`src/rtl/lcd_sample_capture_controller_if.sv`:
```
// Sample input and DAC frame-buffer write bus for lcd_sample_capture_controller.
// The slave side is the capture controller; the master side feeds samples and receives writes.
interface lcd_sample_capture_controller_if #(
    parameter int DATA_WIDTH = 9
);
    logic                  SAMPLE_VALID;
    logic [DATA_WIDTH-1:0] SAMPLE_DATA;
    logic                  AUD_DAC_FRAME_START;
    logic                  AUD_DAC_DATA_WR;
    logic [DATA_WIDTH-1:0] AUD_DAC_DATA;
    logic                  AUD_DAC_FRAME_DONE;

    modport master (
        output SAMPLE_VALID,
        output SAMPLE_DATA,
        input  AUD_DAC_FRAME_START,
        input  AUD_DAC_DATA_WR,
        input  AUD_DAC_DATA,
        input  AUD_DAC_FRAME_DONE
    );

    modport slave (
        input  SAMPLE_VALID,
        input  SAMPLE_DATA,
        output AUD_DAC_FRAME_START,
        output AUD_DAC_DATA_WR,
        output AUD_DAC_DATA,
        output AUD_DAC_FRAME_DONE
    );
endinterface

```
`src/rtl/lcd_sample_capture_controller.sv`:
```
// Triggered oscilloscope-style sample capture into a frame buffer with decimation.
// Define AUTO_TRIGGER_EN to force a trigger after TIMEOUT_SAMPLES accepted samples in WAIT_TRIG.
module lcd_sample_capture_controller #(
    parameter int DATA_WIDTH      = 9,
    parameter int FRAME_LEN       = 480,
    parameter int TIMEOUT_SAMPLES = 4096
) (
    input  logic                  AUD_CLK,
    input  logic                  RESET,
    input  logic                  ENABLE,
    input  logic [DATA_WIDTH-1:0] TRIG_LEVEL,
    input  logic                  TRIG_FALLING,
    input  logic [3:0]            DECIM,
    lcd_sample_capture_controller_if.slave bus,
    output logic                  ACTIVE_FRAME,
    output logic [7:0]            FRAME_COUNT,
    output logic                  AUTO_TRIGGERED,
    output logic                  BUSY
);

    localparam logic [1:0] IDLE      = 2'd0;
    localparam logic [1:0] WAIT_TRIG = 2'd1;
    localparam logic [1:0] CAPTURE   = 2'd2;
    localparam logic [1:0] DONE      = 2'd3;

    localparam logic [9:0] FL = 10'(FRAME_LEN);

    if (FRAME_LEN < 2 || FRAME_LEN > 512 || TIMEOUT_SAMPLES < 1) begin : g_param_check
        $error("lcd_sample_capture_controller: parameter out of range");
    end

    logic [1:0]            state_q, state_d;
    logic [3:0]            dec_cnt_q;
    logic [9:0]            wr_cnt_q, wr_cnt_d;
    logic [DATA_WIDTH-1:0] prev_q, prev_d;
    logic                  prev_valid_q, prev_valid_d;
    logic                  fs_q;
    logic                  wr_q, wr_d;
    logic [DATA_WIDTH-1:0] data_q, data_d;
    logic                  done_q, done_d;
    logic                  active_q, active_d;
    logic [7:0]            count_q, count_d;
    logic                  auto_q, auto_d;
    logic                  busy_q;

    logic running;
    logic accept;
    logic trig_hit;
    logic auto_hit;
    logic arm;

    assign running = (state_q == WAIT_TRIG) || (state_q == CAPTURE);
    assign accept  = running && bus.SAMPLE_VALID && (dec_cnt_q == DECIM);

    assign trig_hit = prev_valid_q &&
        (TRIG_FALLING ? ((prev_q > TRIG_LEVEL) && (bus.SAMPLE_DATA <= TRIG_LEVEL))
                      : ((prev_q < TRIG_LEVEL) && (bus.SAMPLE_DATA >= TRIG_LEVEL)));

`ifdef AUTO_TRIGGER_EN
    localparam int TW = $clog2(TIMEOUT_SAMPLES + 1);
    logic [TW-1:0] to_cnt_q;

    always_ff @(posedge AUD_CLK) begin
        if (RESET || arm) begin
            to_cnt_q <= '0;
        end else if ((state_q == WAIT_TRIG) && accept) begin
            to_cnt_q <= to_cnt_q + TW'(1);
        end
    end

    // the accepted sample that completes the timeout count is itself the forced write 0
    assign auto_hit = (to_cnt_q == TW'(TIMEOUT_SAMPLES - 1));
`else
    assign auto_hit = 1'b0;
`endif

    always_comb begin
        state_d      = state_q;
        wr_cnt_d     = wr_cnt_q;
        prev_d       = prev_q;
        prev_valid_d = prev_valid_q;
        wr_d         = 1'b0;
        data_d       = data_q;
        done_d       = 1'b0;
        active_d     = active_q;
        count_d      = count_q;
        auto_d       = auto_q;

        case (state_q)
            IDLE: begin
                if (ENABLE) state_d = WAIT_TRIG;
            end
            WAIT_TRIG: begin
                if (!ENABLE) begin
                    state_d = IDLE;
                end else if (accept) begin
                    if (trig_hit || auto_hit) begin
                        state_d  = CAPTURE;
                        wr_d     = 1'b1;
                        data_d   = bus.SAMPLE_DATA;
                        wr_cnt_d = 10'd1;
                        auto_d   = !trig_hit;
                    end
                    prev_d       = bus.SAMPLE_DATA;
                    prev_valid_d = 1'b1;
                end
            end
            CAPTURE: begin
                // the full count is seen in the cycle of the last write, so DONE follows it by one
                if (wr_cnt_q == FL) begin
                    done_d  = 1'b1;
                    state_d = DONE;
                end else if (accept) begin
                    wr_d     = 1'b1;
                    data_d   = bus.SAMPLE_DATA;
                    wr_cnt_d = wr_cnt_q + 10'd1;
                end
            end
            DONE: begin
                active_d = ~active_q;
                count_d  = count_q + 8'd1;
                state_d  = ENABLE ? WAIT_TRIG : IDLE;
            end
            default: state_d = IDLE;
        endcase

        arm = (state_d == WAIT_TRIG) && (state_q != WAIT_TRIG);
        if (arm) begin
            prev_d       = '0;
            prev_valid_d = 1'b0;
            wr_cnt_d     = '0;
        end
    end

    always_ff @(posedge AUD_CLK) begin
        if (RESET || arm) begin
            dec_cnt_q <= '0;
        end else if (running && bus.SAMPLE_VALID) begin
            dec_cnt_q <= (dec_cnt_q == DECIM) ? 4'd0 : dec_cnt_q + 4'd1;
        end
    end

    always_ff @(posedge AUD_CLK) begin
        if (RESET) begin
            state_q      <= IDLE;
            wr_cnt_q     <= '0;
            prev_q       <= '0;
            prev_valid_q <= 1'b0;
            fs_q         <= 1'b0;
            wr_q         <= 1'b0;
            data_q       <= '0;
            done_q       <= 1'b0;
            active_q     <= 1'b0;
            count_q      <= '0;
            auto_q       <= 1'b0;
            busy_q       <= 1'b0;
        end else begin
            state_q      <= state_d;
            wr_cnt_q     <= wr_cnt_d;
            prev_q       <= prev_d;
            prev_valid_q <= prev_valid_d;
            fs_q         <= arm;
            wr_q         <= wr_d;
            data_q       <= data_d;
            done_q       <= done_d;
            active_q     <= active_d;
            count_q      <= count_d;
            auto_q       <= auto_d;
            busy_q       <= (state_d != IDLE);
        end
    end

    assign bus.AUD_DAC_FRAME_START = fs_q;
    assign bus.AUD_DAC_DATA_WR     = wr_q;
    assign bus.AUD_DAC_DATA        = data_q;
    assign bus.AUD_DAC_FRAME_DONE  = done_q;
    assign ACTIVE_FRAME            = active_q;
    assign FRAME_COUNT             = count_q;
    assign AUTO_TRIGGERED          = auto_q;
    assign BUSY                    = busy_q;

endmodule

```
`src/flat_wrapper.sv`:
```
// flat-port wrapper written by rule: the top's interface ports become plain ports
module lcd_sample_capture_controller_flat 
#(
    parameter int DATA_WIDTH      = 9,
    parameter int FRAME_LEN       = 480,
    parameter int TIMEOUT_SAMPLES = 4096
)
  (AUD_CLK, RESET, ENABLE, TRIG_LEVEL, TRIG_FALLING, DECIM, ACTIVE_FRAME, FRAME_COUNT, AUTO_TRIGGERED, BUSY, bus_SAMPLE_VALID, bus_SAMPLE_DATA, bus_AUD_DAC_FRAME_START, bus_AUD_DAC_DATA_WR, bus_AUD_DAC_DATA, bus_AUD_DAC_FRAME_DONE);
  lcd_sample_capture_controller_if #(.DATA_WIDTH(DATA_WIDTH)) bus_i ();
  input  logic AUD_CLK;
  input  logic RESET;
  input  logic ENABLE;
  input  logic [DATA_WIDTH-1:0] TRIG_LEVEL;
  input  logic TRIG_FALLING;
  input  logic [3:0] DECIM;
  output logic ACTIVE_FRAME;
  output logic [7:0] FRAME_COUNT;
  output logic AUTO_TRIGGERED;
  output logic BUSY;
  input wire logic [$bits(bus_i.SAMPLE_VALID)-1:0] bus_SAMPLE_VALID;
  input wire logic [$bits(bus_i.SAMPLE_DATA)-1:0] bus_SAMPLE_DATA;
  output wire logic [$bits(bus_i.AUD_DAC_FRAME_START)-1:0] bus_AUD_DAC_FRAME_START;
  output wire logic [$bits(bus_i.AUD_DAC_DATA_WR)-1:0] bus_AUD_DAC_DATA_WR;
  output wire logic [$bits(bus_i.AUD_DAC_DATA)-1:0] bus_AUD_DAC_DATA;
  output wire logic [$bits(bus_i.AUD_DAC_FRAME_DONE)-1:0] bus_AUD_DAC_FRAME_DONE;
  assign bus_i.SAMPLE_VALID = bus_SAMPLE_VALID;
  assign bus_i.SAMPLE_DATA = bus_SAMPLE_DATA;
  assign bus_AUD_DAC_FRAME_START = bus_i.AUD_DAC_FRAME_START;
  assign bus_AUD_DAC_DATA_WR = bus_i.AUD_DAC_DATA_WR;
  assign bus_AUD_DAC_DATA = bus_i.AUD_DAC_DATA;
  assign bus_AUD_DAC_FRAME_DONE = bus_i.AUD_DAC_FRAME_DONE;
  lcd_sample_capture_controller #(.DATA_WIDTH(DATA_WIDTH), .FRAME_LEN(FRAME_LEN), .TIMEOUT_SAMPLES(TIMEOUT_SAMPLES)) u_core (.AUD_CLK(AUD_CLK), .RESET(RESET), .ENABLE(ENABLE), .TRIG_LEVEL(TRIG_LEVEL), .TRIG_FALLING(TRIG_FALLING), .DECIM(DECIM), .bus(bus_i), .ACTIVE_FRAME(ACTIVE_FRAME), .FRAME_COUNT(FRAME_COUNT), .AUTO_TRIGGERED(AUTO_TRIGGERED), .BUSY(BUSY));
endmodule
```
`config.mk`:
```
export PLATFORM = ihp-sg13g2
export DESIGN_NAME = lcd_sample_capture_controller_flat
export DESIGN_NICKNAME = d
export VERILOG_FILES = /design/src/rtl/lcd_sample_capture_controller_if.sv /design/src/rtl/lcd_sample_capture_controller.sv /design/src/flat_wrapper.sv
export SDC_FILE = /design/constraint.sdc
export NUM_CORES = 1
export LEC_CHECK = 0
export BUFFER_PORTS_ARGS = -buffer_cell sg13g2_buf_2
export CAP_MARGIN = 0
export CELL_PAD_IN_SITES_DETAIL_PLACEMENT = 0
export CELL_PAD_IN_SITES_GLOBAL_PLACEMENT = 1
export CORE_UTILIZATION = 47
export DETAILED_ROUTE_END_ITERATION = 8
export PLACE_DENSITY = 0.83
export SYNTH_ARGS = -nofsm -noshare
export SYNTH_HDL_FRONTEND = slang
export SYNTH_SLANG_ARGS = --single-unit
```
`constraint.sdc`:
```
create_clock -name AUD_CLK -period 3.8 [get_ports AUD_CLK]
set_clock_uncertainty 0.1 [all_clocks]
set_input_delay 0.76 -clock AUD_CLK [delete_from_list [all_inputs] [get_ports AUD_CLK]]
set_output_delay 0.76 -clock AUD_CLK [all_outputs]
set_load 0.005 [all_outputs]
```
=== After elaboration in Yosys (flattened, before gate mapping) ===
Index checks and enable logic that the tools add are counted.

* Shift-type cells: 0
* Div/mod/pow operators: 0
* Multiply operators: 0
* Reductions and logical operators: 17
* Equal/unequal tests: 12
* Muxes and demuxes: 28
* Order comparisons: 4
* $add $sub $neg: 3
* Bitwise logic cells: 2

{| class="wikitable"
|+ Operators with widths
! kind !! count
|-
| 10-bit 2-to-1 mux || 5
|-
| 9-bit 2-to-1 mux || 5
|-
| 10-bit one-hot mux with 2 select lines || 1
|-
| 9-bit one-hot mux with 2 select lines || 1
|-
| 10-bit by 1-bit adder with 10-bit output, second input constant || 1
|-
| 10-bit by 9-bit == test with 1-bit output, second input constant || 1
|-
| 2-bit 2-to-1 mux || 5
|-
| 9-bit >= comparator || 1
|-
| 9-bit > comparator || 1
|-
| 9-bit <= comparator || 1
|-
| 9-bit less-than comparator || 1
|-
| 8-bit by 1-bit adder with 8-bit output, second input constant || 1
|-
| 1-bit 2-to-1 mux || 8
|-
| 2-bit by 1-bit != test with 1-bit output, second input constant || 4
|-
| 2-bit one-hot mux with 4 select lines || 1
|-
| 1-bit logical AND || 6
|-
| 6-bit AND reduction || 1
|-
| 4-bit by 1-bit adder with 4-bit output, second input constant || 1
|-
| 2-bit by 1-bit == test with 1-bit output, second input constant || 2
|-
| 2-bit == test, second input constant || 2
|-
| 4-bit == test || 1
|-
| 4-bit 2-to-1 mux || 1
|-
| 2-bit != test, second input constant || 2
|-
| 4-bit AND reduction || 1
|-
| other kinds (8) || 12
|}

* Flip-flop bits (word level): 49
* Memories: 0
* Word-level logic and storage cells: 79
* Latch bits: 0
* RAM bits: 0
* Memory bits (read-only): 0

=== Longest topological paths before layout ===
Gate-level depths: netlist of run 1.

* Word-level depth: 11
* Depth in mapped cells: 12
* Gate-level depth less buffers: 8

=== Least setup slack after synthesis of run 1 ===
OpenSTA, ideal clock, no wires.

* Kind: input to register
* Start point: in DECIM[2]
* End point: reg u_core.wr_cnt_q[9]
* Path slack: 1.700 ns
* Required time: 3.571 ns
* Stages: 11
* Setup time: 0.129 ns
* Arrival time: 1.870 ns
* Buffers on the path: 3
* Cells stage by stage: xor2_1 > nor4_1 > and4_1 > buf_2 > nand3_1 > a21oi_1 > a221oi_1 > buf_4 > buf_8 > nand3b_1 > o21ai_1

* Longest elaborated chain between the ends: 8

{| class="wikitable"
|+ RTL lines
! element !! RTL line !! text
|-
| start, declared || flat_wrapper.sv:15 || <nowiki>input logic [3:0] DECIM;</nowiki>
|-
| 4-bit == test * || lcd_sample_capture_controller.sv:53 || <nowiki>assign accept = running && bus.SAMPLE_VALID && (dec_cnt_q == DECIM);</nowiki>
|-
| 1-bit logical AND * || lcd_sample_capture_controller.sv:53 ||
|-
| 2-bit 2-to-1 mux || lcd_sample_capture_controller.sv:96 || <nowiki>end else if (accept) begin</nowiki>
|-
| 2-bit 2-to-1 mux || lcd_sample_capture_controller.sv:94 || <nowiki>if (!ENABLE) begin</nowiki>
|-
| 2-bit one-hot mux with 4 select lines || lcd_sample_capture_controller.sv:89 || <nowiki>case (state_q)</nowiki>
|-
| 2-bit by 1-bit == test with 1-bit output || lcd_sample_capture_controller.sv:127 || <nowiki>arm = (state_d == WAIT_TRIG) && (state_q != WAIT_TRIG);</nowiki>
|-
| 1-bit logical AND || lcd_sample_capture_controller.sv:127 ||
|-
| 2-bit OR reduction (no line) || - ||
|-
| end signal, assigned || lcd_sample_capture_controller.sv:159 || <nowiki>wr_cnt_q <= wr_cnt_d;</nowiki>
|-
| end, declared || lcd_sample_capture_controller.sv:34 || <nowiki>logic [9:0] wr_cnt_q, wr_cnt_d;</nowiki>
|}

Mark *: on every way between the ends. The rest lies on a longest branch, timed or not.
A chain may end at the register's enable or synchronous reset.

=== Worst setup path in the final report of run 1 ===
* Start point: in TRIG_LEVEL[1]
* End point: reg u_core.data_q[4], in the netlist u_core.bus.AUD_DAC_DATA[4]

* Longest elaborated chain between the ends: 6

{| class="wikitable"
|+ RTL lines
! element !! RTL line !! text
|-
| start, declared || flat_wrapper.sv:13 || <nowiki>input logic [DATA_WIDTH-1:0] TRIG_LEVEL;</nowiki>
|-
| 9-bit less-than comparator, or another cell as far along || lcd_sample_capture_controller.sv:57 || <nowiki>: ((prev_q < TRIG_LEVEL) && (bus.SAMPLE_DATA >= TRIG_LEVEL)));</nowiki>
|-
| 1-bit logical AND, on equally long branches || lcd_sample_capture_controller.sv:57, lcd_sample_capture_controller.sv:56 ||
|-
| 1-bit 2-to-1 mux * || lcd_sample_capture_controller.sv:56 || <nowiki>(TRIG_FALLING ? ((prev_q > TRIG_LEVEL) && (bus.SAMPLE_DATA <= TRIG_LEVEL))</nowiki>
|-
| 1-bit logical AND * || lcd_sample_capture_controller.sv:55 || <nowiki>assign trig_hit = prev_valid_q &&</nowiki>
|-
| 2-bit by 1-bit != test with 1-bit output (no line) * || - ||
|-
| 6-bit AND reduction (no line) * || - ||
|-
| end signal, assigned || lcd_sample_capture_controller.sv:164 || <nowiki>data_q <= data_d;</nowiki>
|-
| end, declared || lcd_sample_capture_controller.sv:39 || <nowiki>logic [DATA_WIDTH-1:0] data_q, data_d;</nowiki>
|}

Marked as above.

==> reports/qor.yml, run 1 <==
outcome: "finished clean"
start_kind: "input port"
cts_sinks: 49
multi_input_area_um2: 2570
avgRoutedWirePerCell_um: 21.2
number_of_storage_elements_in_the_synthesis_netlist: 49
final_nets: 473
area_growth_pct: 17.4
crit_type: "input port to flop"
drt_first_pass_iters: 4
finished_core_util_pct: 57.1
tritoncts_buffer_count: 9
worstPathRequired_ps: 3810
pin_count_of_the_biggest_net_entering_global_routing: 9
worst_r2r_startpoint: "u_core.state_q[0]$_SDFF_PP0_"
initial_core_util_pct: 48.6
finalWirelength_mm: 9.55
peakVddDrop_uv: 1880
synth_warnings: 1
mostFrequentLayoutCells: "49 x buf_2, 49 x dfrbpq_1, 49 x tiehi, 34 x nand2_1, 33 x nand2b_1"
drv_cap: 0
tap-cell-count: 0
cell_count_of_the_worst_hold_path: 2
layout_cell_share_with_drive_strength_beyond_1_pct: 13.1
rsz_0062_raised_after_global_routing: "false"
die-width_um: 140
clk_path_buf_depth: 2
num_rows: 27
detailedPlacementHpwl_mm: 7.56
crit_path_max_fanout: 8
yosys_most_used_dff: "dfrbpq_1"
die-height_um: 140
ff_latch_area_um2: 2400
setup_total_negative_slack_ps: 0
postCtsHoldBufs: 0
type_of_the_most_critical_hold_path: "flop to flop"
worstMarginPinSlew_ps: 326
die_area_um2: 19600
first_global_vias: 2648
critPathCaptureType: "flop"
fanout_violations: 0
final_max_slew_viol_count: 0
dpl_cell_area_um2: 5930
p_leak_uw: 0.307
wl_metal3_mm: 4.49
cts_root_buffer: "buf_4"
vias: 2490
cp.arrival_ps: 2370
detail_route.wirelength.metal2_mm: 4.89
finalCritPeriodShare_pct: 62.1
avgViaCountPerCell: 5.52
grt_usage_pct: 6.92
max_transition_margin_pct: 87.0
report.final.hold_viol_count: 0
synth.yosys.seq_area_share_pct: 46.3
port_buffers: 49
maxClockFrequency_ghz: 0.424
r2r-end: "u_core.bus.AUD_DAC_DATA[4]$_SDFFE_PP0P_"
cts_tree: "built"
clk_pin_slew_worst_paths_ps: 50
h-tree-depth: 3
insertion_delay_ps: 230
design.core.area_um2: 10700
reg2reg_depth: 10
setup_viol: 0
grt_first_pass_wirelength_mm: 15.5
num_antenna_cells: 0
synthesis.area_per_instance_um2: 15.3
synthesized_cell_area_um2: 5190
drt_first_iter_violations: 147
detail-route-antenna-nets: 0
min_from: "u_core.bus.AUD_DAC_DATA[5]$_SDFFE_PP0P_"
end_point_of_the_most_critical_hold_path: "u_core.bus.AUD_DAC_DATA[5]$_SDFFE_PP0P_"
overflow: 0
synth_cell_type_count: 29
number_of_antenna_violations_at_the_first_check_in_global_routing: 0
finalWeightedCongestion: 0.482
post_cts_resize_count: 0
finalCriticalPeriod_ps: 2360
cts_setup_buffers: 0
final.fill_count: 610
r2r_slack_ps: 1730
io_pins: 50
routed-wl-metal4_um: 161
syn_inst: 339
route.detailed.drc: 0
power_density_nw_per_um2: 159
fin_area_um2: 6090
-- cells by family after synthesis --
kind of cell    after synthesis  share of synthesized area [%]
simple gates                169                           28.7
compound gates               64                           12.2
flops                        49                           46.3
buf+inv                      27                           4.16
xor+xnor                     23                           6.43
mux                           6                           2.10
other cells                   1                          0.140
-- critical path, cell delays in order --
cell and delay (ps):
buf_2 80, xor2_1 100, nor4_1 220, nand4_1 230
nand3_1 90, a21oi_1 40, a221oi_1 310, buf_1 200
buf_1 170, nand2_1 80, a21oi_1 70
-- Yosys cell counts (all sizes together), types with 4 or more instances --
cell type  count  share of area [%]
nand2         34                4.8
nor2          25                3.5
dfrbpq        49                 46
nand4          7                1.5
xnor2          6                1.7
nor4           7                1.5
nand2b        33                5.8
buf           11                2.5
inv           16                1.7
nand3         12                2.1
xor2          17                4.8
nor3           7                1.2
mux2           6                2.1
a21o           4               0.98
a221oi         7                2.0
o21ai         20                3.5
a21oi         32                5.6
and2          17                3.0
nor2b         19                3.4
-- per-stage QoR --
| stage | power, µW | hold slack, ps | std cells | setup slack [ps] |
|---|---|---|---|---|
| 2_1_floorplan | 740 | 170 | 387 | 1700 |
| 3_3_place_gp | 762 | 185 | 435 | 1310 |
| 3_5_place_dp | 762 | 188 | 435 | 1230 |
| 4_1_cts | 976 | 203 | 451 | 1480 |
| 5_1_grt | 1000 | 211 | 451 | 1310 |
| 6_report | 967 | 201 | 451 | 1440 |
-- cell type report --
class | count | area share, %
Clock inverter | 7 | 0.625
Tie cell | 49 | 5.84
Timing Repair Buffer | 59 | 8.48
Clock buffer | 9 | 2.14
Multi-Input combinational cell | 262 | 42.1
Sequential cell | 49 | 39.4
Inverter | 16 | 1.43
-- state kept, by name, indices dropped and copies added, names as in the netlist --
name and cells:
u_core.wr_cnt_q 10, u_core.bus.AUD_DAC_DATA 9, u_core.prev_q 9, u_core.FRAME_COUNT 8
u_core.dec_cnt_q 4, u_core.state_q 2, u_core.ACTIVE_FRAME 1, u_core.AUTO_TRIGGERED 1
u_core.BUSY 1, u_core.bus.AUD_DAC_DATA_WR 1, u_core.bus.AUD_DAC_FRAME_DONE 1, u_core.bus.AUD_DAC_FRAME_START 1
u_core.prev_valid_q 1
-- worst max-delay path by stage --
stage	startpoint	end	slack [ps]	depth (start not counted)
after floorplan	DECIM[2]	u_core.wr_cnt_q[9]$_SDFFE_PP0P_	1700	11
after global placement	TRIG_LEVEL[1]	u_core.bus.AUD_DAC_DATA[8]$_SDFFE_PP0P_	1310	11
after detailed placement	TRIG_LEVEL[1]	u_core.bus.AUD_DAC_DATA[4]$_SDFFE_PP0P_	1230	11
after CTS	TRIG_LEVEL[1]	u_core.bus.AUD_DAC_DATA[4]$_SDFFE_PP0P_	1480	11
after global routing	TRIG_LEVEL[1]	u_core.bus.AUD_DAC_DATA[4]$_SDFFE_PP0P_	1310	11
final	TRIG_LEVEL[1]	u_core.bus.AUD_DAC_DATA[4]$_SDFFE_PP0P_	1440	11
-- layer usage --
metal | GRT usage (%) | share of wire (%) | vias to the layer above
Metal5 | 0 | 0.084 | -
Metal4 | 0.190 | 1.7 | 2
Metal3 | 12.1 | 47 | 44
Metal2 | 15.8 | 51 | 1092
Metal1 | - | - | 1352
-- power breakdown --
| group | internal, µW | switching (µW) |
|---|---|---|
| logic | 22.2 | 32.6 |
| registers | 696 | 1.31 |
| clock network | 93.0 | 121 |
| total | 811 | 155 |
Power figures use the tool's default switching activity.
==> run 2, diff against run 1 <==
--- a/config.mk
+++ b/config.mk
@@ -9,9 +9,9 @@
 export CAP_MARGIN = 0
 export CELL_PAD_IN_SITES_DETAIL_PLACEMENT = 0
 export CELL_PAD_IN_SITES_GLOBAL_PLACEMENT = 1
-export CORE_UTILIZATION = 47
+export CORE_UTILIZATION = 41
 export DETAILED_ROUTE_END_ITERATION = 8
-export PLACE_DENSITY = 0.83
+export PLACE_DENSITY = 0.77
 export SYNTH_ARGS = -nofsm -noshare
 export SYNTH_HDL_FRONTEND = slang
 export SYNTH_SLANG_ARGS = --single-unit
==> constraint.sdc (replaced) <==
create_clock -name AUD_CLK -period 2 [get_ports AUD_CLK]
set_clock_uncertainty 0.1 [all_clocks]
set_input_delay 0.4 -clock AUD_CLK [delete_from_list [all_inputs] [get_ports AUD_CLK]]
set_output_delay 0.4 -clock AUD_CLK [all_outputs]
set_load 0.005 [all_outputs]
==> reports/qor.yml, run 2 (synthesis results as in run 1) <==
outcome: "finished clean"
critPathCaptureType: "flop"
worstPathRequired_ps: 2000  # -1810 ps
die_area_um2: 21800  # +11%
peakVddDrop_uv: 2210  # +18%
groute.layer.metal3.usage_pct: 11.1  # -1.0 points
grt_first_pass_wirelength_mm: 16.0  # +3.3%
worst_setup_path_startpoint: "bus_SAMPLE_DATA[7]"
mostFrequentLayoutCells: "51 x buf_2, 49 x dfrbpq_1, 49 x tiehi, 34 x nand2_1, 33 x nand2b_1"
die-width_um: 148  # +5.3%
power.internal_uw: 1550  # +90%
routed-wl-metal4_um: 125  # -22%
initial_core_util_pct: 42.3  # -6.3 points
tritoncts_buffer_count: 9  # unchanged
drt_first_iter_violations: 119  # -19%
top_register: "u_core.wr_cnt_q"
io_pins: 50  # unchanged
vias: 2528  # +1.5%
crit_type: "input port to flop"
cts_setup_buffers: 0  # unchanged
final_nets: 494  # +4.4%
overflow: 0  # unchanged
worst_r2r_startpoint: "u_core.prev_q[5]$_SDFFE_PP0P_"
largest_reg_flops: 10  # unchanged
num_rows: 29  # +7.4%
area_growth_pct: 20.6
finalWeightedCongestion: 0.469  # -2.6%
finalCriticalPeriod_ps: 1710
crit_chain: "buf_2 > nand2b_1 > nand4_1 > nor2_1 > nand4_1 > a221oi_1 > a221oi_1 > buf_4 > buf_1 > nand2b_1 > a21oi_1"
avgRoutedWirePerCell_um: 20.6  # -2.6%
num_antenna_cells: 0  # unchanged
gr-max-usage-layer: "Metal2"
pwr-share-seq_pct: 72.2  # about the same
cts_sinks: 49  # unchanged
critical-path-slowest-cell: "a221oi_1"
final_common_cell: "buf_2"
combPwrFrac_pct: 6.0  # +0.3 points
type_of_the_most_critical_hold_path: "flop to flop"
detail-route-antenna-nets: 0  # unchanged
power.switching_fraction_pct: 15.8  # -0.30 points
min_from: "u_core.bus.AUD_DAC_DATA[7]$_SDFFE_PP0P_"
cts_tree: "built"
maxClockFrequency_ghz: 0.585
p_leak_uw: 0.387  # +26%
clock_power_share_pct: 21.8  # -0.4 points
crit_path_max_fanout: 8  # unchanged
fanout_violations: 0  # unchanged
setup_viol: 0  # unchanged
postCtsHoldBufs: 0  # unchanged
layout_cell_share_with_drive_strength_beyond_1_pct: 13.1  # +0.054 points
final.fill_count: 773  # +27%
drt_first_pass_iters: 4  # unchanged
max_transition_margin_pct: 84.9  # -2.1 points
avgViaCountPerCell: 5.36  # -3.0%
finished_core_util_pct: 51.0  # -6.0 points
p_switching_uw: 289  # +86%
use_metal2_pct: 15.0  # -0.86 points
route.detailed.drc: 0  # unchanged
design.core.area_um2: 12300  # +15%
clk_path_buf_depth: 2  # unchanged
first_global_vias: 2787  # +5.2%
die-height_um: 148  # +5.3%
post_cts_resize_count: 0  # unchanged
drv_cap: 0  # unchanged
cts_root_buffer: "buf_4"
final_max_slew_viol_count: 0  # unchanged
report.final.hold_viol_count: 0  # unchanged
grt_util_metal4_pct: 0.0424  # -0.15 points
grt_usage_pct: 6.41  # -0.51 points
tap-cell-count: 0  # unchanged
start_kind: "input port"
power_density_nw_per_um2: 293  # +85%
h-tree-depth: 3  # unchanged
number_of_antenna_violations_at_the_first_check_in_global_routing: 0  # unchanged
pin_count_of_the_biggest_net_entering_global_routing: 9  # unchanged
detailedPlacementHpwl_mm: 7.84  # +3.7%
setup_total_negative_slack_ps: 0  # unchanged
detail_route.wirelength.metal2_mm: 5.12  # +4.7%
wl_metal3_mm: 4.49  # -0.13%
port_buffers: 49  # unchanged
cp.arrival_ps: 1710  # -660 ps
finalCritPeriodShare_pct: 85.4
cp_max_stage_delay_ps: 210  # -100 ps
insertion_delay_ps: 230  # about the same
clk_pin_slew_worst_paths_ps: 50  # about the same
rsz_0062_raised_after_global_routing: "false"
worstMarginPinSlew_ps: 380  # +53.2 ps
finalWirelength_mm: 9.73  # +1.9%
[run 2: cell count changes in the layout (fill, tap and decap cells not counted)]
cell | before | now
buf_1 | 10 | 28
buf_2 | 49 | 51
buf_4 | 9 | 10
[run 2: worst paths after layout]
kind,endpoint,slack (ps),cells after the start
setup reg to reg,u_core.bus.AUD_DAC_DATA[3]$_SDFFE_PP0P_,320,11
setup / recovery,u_core.bus.AUD_DAC_DATA[3]$_SDFFE_PP0P_,290,11
hold / removal,u_core.bus.AUD_DAC_DATA[7]$_SDFFE_PP0P_,200,2
hold reg to reg,u_core.bus.AUD_DAC_DATA[7]$_SDFFE_PP0P_,200,2
[run 2: metrics by stage]
step,std cells,setup WS (ps),instance area [µm²],hold WS [ps],power [µW]
6_report,472,291,6260,198,1840
5_1_grt,472,94.1,6260,221,1910
4_1_cts,465,212,6210,203,1850
3_5_place_dp,449,47.7,6040,189,1450
3_3_place_gp,449,51.7,6040,187,1450
2_1_floorplan,387,260,5540,170,1410
[run 2: routing by layer]
| metal | vias up | part of all wire [%] |
|---|---|---|
| Metal4 | 0 | 1.3 |
| Metal5 | - | 0 |
| Metal3 | 27 | 46 |
| Metal1 | 1405 | - |
| Metal2 | 1096 | 53 |
[run 2: area by class of cell]
class                   count  area [µm²]  share of cell area (%)
multi-input cells         262        2570                    41.0
flip-flops and latches     49        2400                    38.4
repair buffers             80         680                    10.9
tie cells                  49         356                    5.68
clock buffers               9         131                    2.09
inverters                  16        87.1                    1.39
clock inverters             7        38.1                   0.609
[run 2: worst max-delay path, delay by kind of cell]
kind | cells | cell delay, ps
buffers and inverters | 3 | 290
and+or+nand+nor | 5 | 570
AOI/OAI and AO/OA | 3 | 440
[run 2: power groups by stage]
stage / clock, µW / combinational [µW] / sequential [µW]
after floorplan: 0 / 62.5 / 1340
after global placement: 0 / 105 / 1340
after detailed placement: 0 / 106 / 1340
after CTS: 420 / 106 / 1320
after global routing: 461 / 125 / 1320
final: 400 / 110 / 1330
